--- config.mk ---
export PLATFORM = asap7
export DESIGN_NAME = instr_mem_loader
export DESIGN_NICKNAME = d
export VERILOG_FILES = /design/src/rtl/instr_mem_loader.sv
export SDC_FILE = /design/constraint.sdc
export NUM_CORES = 1
export LEC_CHECK = 0
export BUFFER_PORTS_ARGS = -buffer_cell BUFx2_ASAP7_75t_R
export CORE_MARGIN = 1
export CORE_UTILIZATION = 56
export CORNER = BC
export CTS_CLUSTER_SIZE = 28
export DETAILED_ROUTE_END_ITERATION = 16
export PLACE_DENSITY = 0.9
export SYNTH_ARGS = -nofsm -noshare
export SYNTH_HDL_FRONTEND = slang
export SYNTH_SLANG_ARGS = --single-unit
--- constraint.sdc ---
# times in ps, capacitances in fF
create_clock -name Clk -period 210 [get_ports Clk]
set_input_delay 0 -clock Clk [delete_from_list [all_inputs] [get_ports Clk]]
set_output_delay 0 -clock Clk [all_outputs]
set_load 0.5 [all_outputs]
--- src/rtl/instr_mem_loader.sv ---
// Purpose: packs a byte stream little-endian into 32-bit words and writes them to instruction memory from word 0, holding fetch in reset meanwhile.
// Latency: Mem_WrEn rises the cycle after the 4th byte of a word is accepted; peak rate is 1 word per 5 cycles.
// Backpressure: Byte_Ready is high only in RECV (and CHECK); Byte_Valid low simply holds state. Optional checksum via LOADER_CHECKSUM_EN.
module instr_mem_loader #(
    parameter int ADDR_W = 10
) (
    input  logic              Clk,
    input  logic              Reset,
    input  logic              Start,
    input  logic [ADDR_W:0]   Word_Count,
    input  logic [7:0]        Byte_In,
    input  logic              Byte_Valid,
    output logic              Byte_Ready,
    output logic              Mem_WrEn,
    output logic [ADDR_W-1:0] Mem_Addr,
    output logic [31:0]       Mem_Data,
    output logic              Fetch_Reset,
    output logic              Busy,
    output logic              Done,
    output logic              Err
);

    typedef enum logic [2:0] {
        S_IDLE  = 3'd0,
        S_RECV  = 3'd1,
        S_WRITE = 3'd2,
`ifdef LOADER_CHECKSUM_EN
        S_CHECK = 3'd3,
`endif
        S_DONE  = 3'd4
    } state_t;

    // Count is clamped to the memory size, so the address can never wrap.
    localparam logic [ADDR_W:0]   MAX_WORDS = {1'b1, {ADDR_W{1'b0}}};
    localparam logic [ADDR_W:0]   ONE_WORD  = 1;
    localparam logic [ADDR_W-1:0] ADDR_ONE  = 1;

    state_t            state_q, state_d;
    logic [1:0]        byte_cnt_q, byte_cnt_d;
    logic [ADDR_W:0]   words_q, words_d;
    logic [ADDR_W-1:0] addr_q, addr_d;
    logic [31:0]       data_q, data_d;
    logic              ready_d, wren_d, frst_d, done_d;
    logic              xfer;
`ifdef LOADER_CHECKSUM_EN
    logic [7:0]        sum_q, sum_d;
    logic              err_q, err_d;
`endif

    assign xfer = Byte_Valid && Byte_Ready;

    // Next-state, datapath and next registered-output decode.
    always_comb begin
        state_d    = state_q;
        byte_cnt_d = byte_cnt_q;
        words_d    = words_q;
        addr_d     = addr_q;
        data_d     = data_q;
`ifdef LOADER_CHECKSUM_EN
        sum_d      = sum_q;
        err_d      = err_q;
`endif
        case (state_q)
            S_IDLE, S_DONE: begin
                if (Start) begin
`ifdef LOADER_CHECKSUM_EN
                    err_d = 1'b0;
                    sum_d = 8'd0;
`endif
                    if (Word_Count == '0) begin
                        state_d = S_DONE;
                    end else begin
                        words_d    = (Word_Count > MAX_WORDS) ? MAX_WORDS : Word_Count;
                        addr_d     = '0;
                        byte_cnt_d = 2'd0;
                        state_d    = S_RECV;
                    end
                end
            end
            S_RECV: begin
                if (xfer) begin
                    case (byte_cnt_q)
                        2'd0:    data_d[7:0]   = Byte_In;
                        2'd1:    data_d[15:8]  = Byte_In;
                        2'd2:    data_d[23:16] = Byte_In;
                        default: data_d[31:24] = Byte_In;
                    endcase
`ifdef LOADER_CHECKSUM_EN
                    sum_d = sum_q + Byte_In;
`endif
                    byte_cnt_d = byte_cnt_q + 2'd1;
                    if (byte_cnt_q == 2'd3) begin
                        state_d = S_WRITE;
                    end
                end
            end
            S_WRITE: begin
                words_d = words_q - ONE_WORD;
                if (words_q != ONE_WORD) begin
                    addr_d  = addr_q + ADDR_ONE;
                    state_d = S_RECV;
                end else begin
`ifdef LOADER_CHECKSUM_EN
                    state_d = S_CHECK;
`else
                    state_d = S_DONE;
`endif
                end
            end
`ifdef LOADER_CHECKSUM_EN
            S_CHECK: begin
                if (xfer) begin
                    err_d   = ((sum_q + Byte_In) != 8'd0);
                    state_d = S_DONE;
                end
            end
`endif
            default: state_d = S_IDLE;
        endcase

        // Outputs are registered copies of the decode of the next state.
`ifdef LOADER_CHECKSUM_EN
        ready_d = (state_d == S_RECV) || (state_d == S_CHECK);
        frst_d  = (state_d == S_RECV) || (state_d == S_WRITE) || (state_d == S_CHECK);
`else
        ready_d = (state_d == S_RECV);
        frst_d  = (state_d == S_RECV) || (state_d == S_WRITE);
`endif
        wren_d = (state_d == S_WRITE);
        done_d = (state_d == S_DONE);
    end

    // State, datapath and output registers; fetch is held in reset while Reset is high.
    always_ff @(posedge Clk or posedge Reset) begin
        if (Reset) begin
            state_q     <= S_IDLE;
            byte_cnt_q  <= 2'd0;
            words_q     <= '0;
            addr_q      <= '0;
            data_q      <= 32'd0;
            Byte_Ready  <= 1'b0;
            Mem_WrEn    <= 1'b0;
            Fetch_Reset <= 1'b1;
            Busy        <= 1'b0;
            Done        <= 1'b0;
        end else begin
            state_q     <= state_d;
            byte_cnt_q  <= byte_cnt_d;
            words_q     <= words_d;
            addr_q      <= addr_d;
            data_q      <= data_d;
            Byte_Ready  <= ready_d;
            Mem_WrEn    <= wren_d;
            Fetch_Reset <= frst_d;
            Busy        <= frst_d;
            Done        <= done_d;
        end
    end

`ifdef LOADER_CHECKSUM_EN
    // Running byte sum and the checksum verdict of the last load.
    always_ff @(posedge Clk or posedge Reset) begin
        if (Reset) begin
            sum_q <= 8'd0;
            err_q <= 1'b0;
        end else begin
            sum_q <= sum_d;
            err_q <= err_d;
        end
    end
    assign Err = err_q;
`else
    assign Err = 1'b0;
`endif

    assign Mem_Addr = addr_q;
    assign Mem_Data = data_q;

endmodule

==> qor.log <==
INFO  outcome        run_status=finished clean
INFO  power_and_ir_drop design_power_total=2090uW
INFO  timing         unrepaired_setup_endpoints_after_global_routing=false
INFO  clocking       clock_tree.root_cell=BUFx2_ASAP7_75t_R
INFO  detailed_routing routed_via_density=6.37
INFO  setup_path     worstPathMaxFanout=17
INFO  cells_and_area syn_to_final_growth=31.9%
INFO  die            placementRows=34
INFO  clocking       numClockSinks=60
INFO  detailed_routing final_antenna_net_count=0
INFO  setup_path     worst_path_max_delay_cell=DFFASRHQNx1_ASAP7_75t_R
INFO  power_and_ir_drop irDropWorstVdd=0.00891V
INFO  die            die_h=11.4um
INFO  timing         hold_viol_final=0
INFO  cells_and_area antenna_cells_inserted=0
INFO  die            fp.coreArea=85.8um2
INFO  synthesis      syn_inst=348
INFO  timing         timing.fmax=4880MHz
INFO  setup_path     worst_setup_path_start_kind=flip-flop
INFO  synthesis      synthDistinctLibCells=37
INFO  global_route   grt_max_degree=61
INFO  setup_path     critical_path.max_stage_delay=48ps
INFO  setup_path     critical_path.cell_chain=BUFx3 -> NAND2x1 -> OR5x1 -> BUFx3 -> NAND2x1 -> OA21x2 -> BUFx2
INFO  synthesis      synthesis_stage_register_bit_count=60
INFO  timing         finalMaxSlewViolations=0
INFO  clocking       cts_htree_levels=3
INFO  placed_design  place.gp.congestion=0.547
INFO  clocking       worst_setup_hold_path_clk_slew=24ps
INFO  clocking       cts_tree=done
INFO  global_route   grt_pass1_vias=3896
INFO  die            start_util=0.575
INFO  setup_path     critical_path_arrival=239ps
INFO  timing         min_period_over_period=0.976
INFO  timing         finalSetupTns=0ps
INFO  setup_path     critPathRequiredTime=244ps
INFO  cells_and_area drive_above_1_share=0.410
INFO  timing         finalClockSkew=4.40ps
INFO  detailed_routing total_drc_errors_in_the_routed_layout=0
INFO  detailed_routing detail_route.first_pass.iterations=5
INFO  run            drv.max_cap_violation_count=0
INFO  cells_and_area nNetsFinal=572
INFO  timing         final_worst_setup_slack=4.99ps
INFO  setup_path     internal_reg_to_reg_setup_slack=5ps
INFO  global_route   overflow=0
INFO  clocking       clk_latency=46ps
INFO  clocking       post_cts.repair.setup_buffers=0
INFO  synthesis      cell_area_after_synthesis=49.3um2
INFO  synthesis      synth-main-ff-cell=DFFASRHQNx1_ASAP7_75t_R
INFO  power_and_ir_drop cellLeakagePower=0.0333uW
INFO  synthesis      yosysWarnings=1
INFO  die            floorplan.die_area=130um2
INFO  setup_path     worstReg2RegEnd=Mem_Data[14]
INFO  timing         timing_worst_slew_pin_value=74.8ps
INFO  clocking       post_cts.resized_instances=0
INFO  power_and_ir_drop pd_cells=32100mW/mm2
INFO  clocking       cts_buffers=9
INFO  die            fp.dieW=11.4um
INFO  detailed_routing drt_iter0_drc=149
INFO  timing         finalWorstPathRequiredPeriod=205ps
INFO  setup_path     type_of_the_worst_setup_path=reg2reg
INFO  timing         slew_headroom=0.766
INFO  synthesis      synth-async-reset-ratio=1.00
INFO  clocking       postCtsHoldBufs=63
INFO  die            i_o_pin_count=71
INFO  min_path       hold_class=in2async
INFO  setup_path     cp-end-kind=flip-flop
INFO  placed_design  hpwl=766um
INFO  cells_and_area mostFrequentLayoutCells=143 x BUFx2_ASAP7_75t_R, 60 x DFFASRHQNx1_ASAP7_75t_R, 60 x TIEHIx1_ASAP7_75t_R, 60 x INVx1_ASAP7_75t_R, 39 x NAND2x1_ASAP7_75t_R
INFO  detailed_routing totalWireLength=1100um
INFO  setup_path     worstReg2RegStart=state_q[1]
INFO  detailed_routing routed-via-count=3961
INFO  timing         finalSetupViolations=0
INFO  placed_design  worst_setup_slack_after_placement=17.4ps
INFO  setup_path     number_of_cells_on_the_worst_reg_to_reg_path=7
INFO  cells_and_area layout.filler_cells=418
INFO  synthesis      syn_area_per_cell=0.142um2
INFO  placed_design  portBuffers=69
INFO  detailed_routing routedWlPerCell=1.77um
INFO  cells_and_area final_util=0.759
INFO  synthesis      synth-seq-area-share=0.461
INFO  global_route   first_pass_grt_wire_length=1800um
INFO  cells_and_area most_common_cell_after_layout_fill_and_taps_aside=BUFx2_ASAP7_75t_R
INFO  global_route   grt_util_all_layers=0.110
INFO  clocking       cts-root-to-sink-buffers=2
INFO  setup_path     worst_setup_path_startpoint=state_q[1]
[routing by layer]
layer  wire (um)  vias to the layer above  global-route usage
M7             0                        -                   0
M6             0                        0                   0
M5            33                        0              0.0272
M4           141                       37              0.0390
M3           585                      282               0.243
M2           340                     2123               0.225
M1             -                     1519                   -
[layout make-up]
class / count / area (um2) / area share
tie: 61 / 2.67 / 0.0410
clock inverter: 2 / 0.160 / 0.00247
clock buffer: 14 / 1.55 / 0.0238
sequential: 60 / 22.7 / 0.350
timing repair buffer: 151 / 11.3 / 0.174
multi-input combinational: 205 / 21.9 / 0.337
tap: 68 / 1.98 / 0.0305
inverter: 61 / 2.68 / 0.0412
[where the power goes]
group          switching [uW]  internal, uW  leakage, uW
combinational             421           526       0.0250
sequential                155           652      0.00700
clock                     163           175      0.00131
[kinds of logic after synthesis]
kind of cell / after synthesis / share of synthesized area
flip-flops: 60 / 0.461
AO/OA/AOI/OAI: 83 / 0.207
buffers and inverters: 81 / 0.0920
other: 2 / 0.00177
XOR/XNOR: 1 / 0.00325
AND/OR/NAND/NOR: 121 / 0.234
[cell usage after synthesis, drive strengths merged, types with 3 or more instances]
cell	instances	area, um2
AND4	9	0.919
DFFASRHQN	60	22.7
INV	61	2.68
AND2	6	0.525
AOI211	10	1.75
OR3	25	2.19
AO21	10	0.875
NOR2	3	0.262
AND3	11	1.08
BUF	20	1.85
OR5	7	0.816
OAI21	11	1.28
OR4	7	0.714
NAND2	39	3.41
NOR3	3	0.481
OR2	7	0.612
OA21	36	3.67
[state kept, by name, indices dropped and copies added (netlist names)]
name	cells
words_q	11
Mem_Data	32
Byte_Ready	1
byte_cnt_q	2
Mem_Addr	10
Done	1
Busy	1
Fetch_Reset	1
state_q	1
[worst max path at each step]
stage / end / depth (start not counted)
2_1_floorplan: Mem_Data[0] / 7
3_3_place_gp: Mem_Addr[2] / 4
3_5_place_dp: Mem_Addr[2] / 4
4_1_cts: Mem_Data[9] / 7
5_1_grt: Mem_Data[14] / 7
6_report: Mem_Data[14] / 7
[critical path: cells and delay by family (launching register included)]
| family | cells | cell delay [ps] |
|---|---|---|
| buf+inv | 3 | 60 |
| simple gates | 3 | 63 |
| flops | 1 | 48 |
| compound gates | 1 | 17 |
[through the flow]
step / hold slack [ps] / std cells / cell area [um2]
after floorplan: 4.88 / 407 / 51.9
after CTS: 0.0945 / 621 / 65.0
final: 0.638 / 622 / 65.1
after global routing: 0.747 / 622 / 65.1
after detailed placement: 20.7 / 542 / 58.7
after global placement: 19.7 / 542 / 58.7
Note: power is estimated with default switching activity, not from simulation.
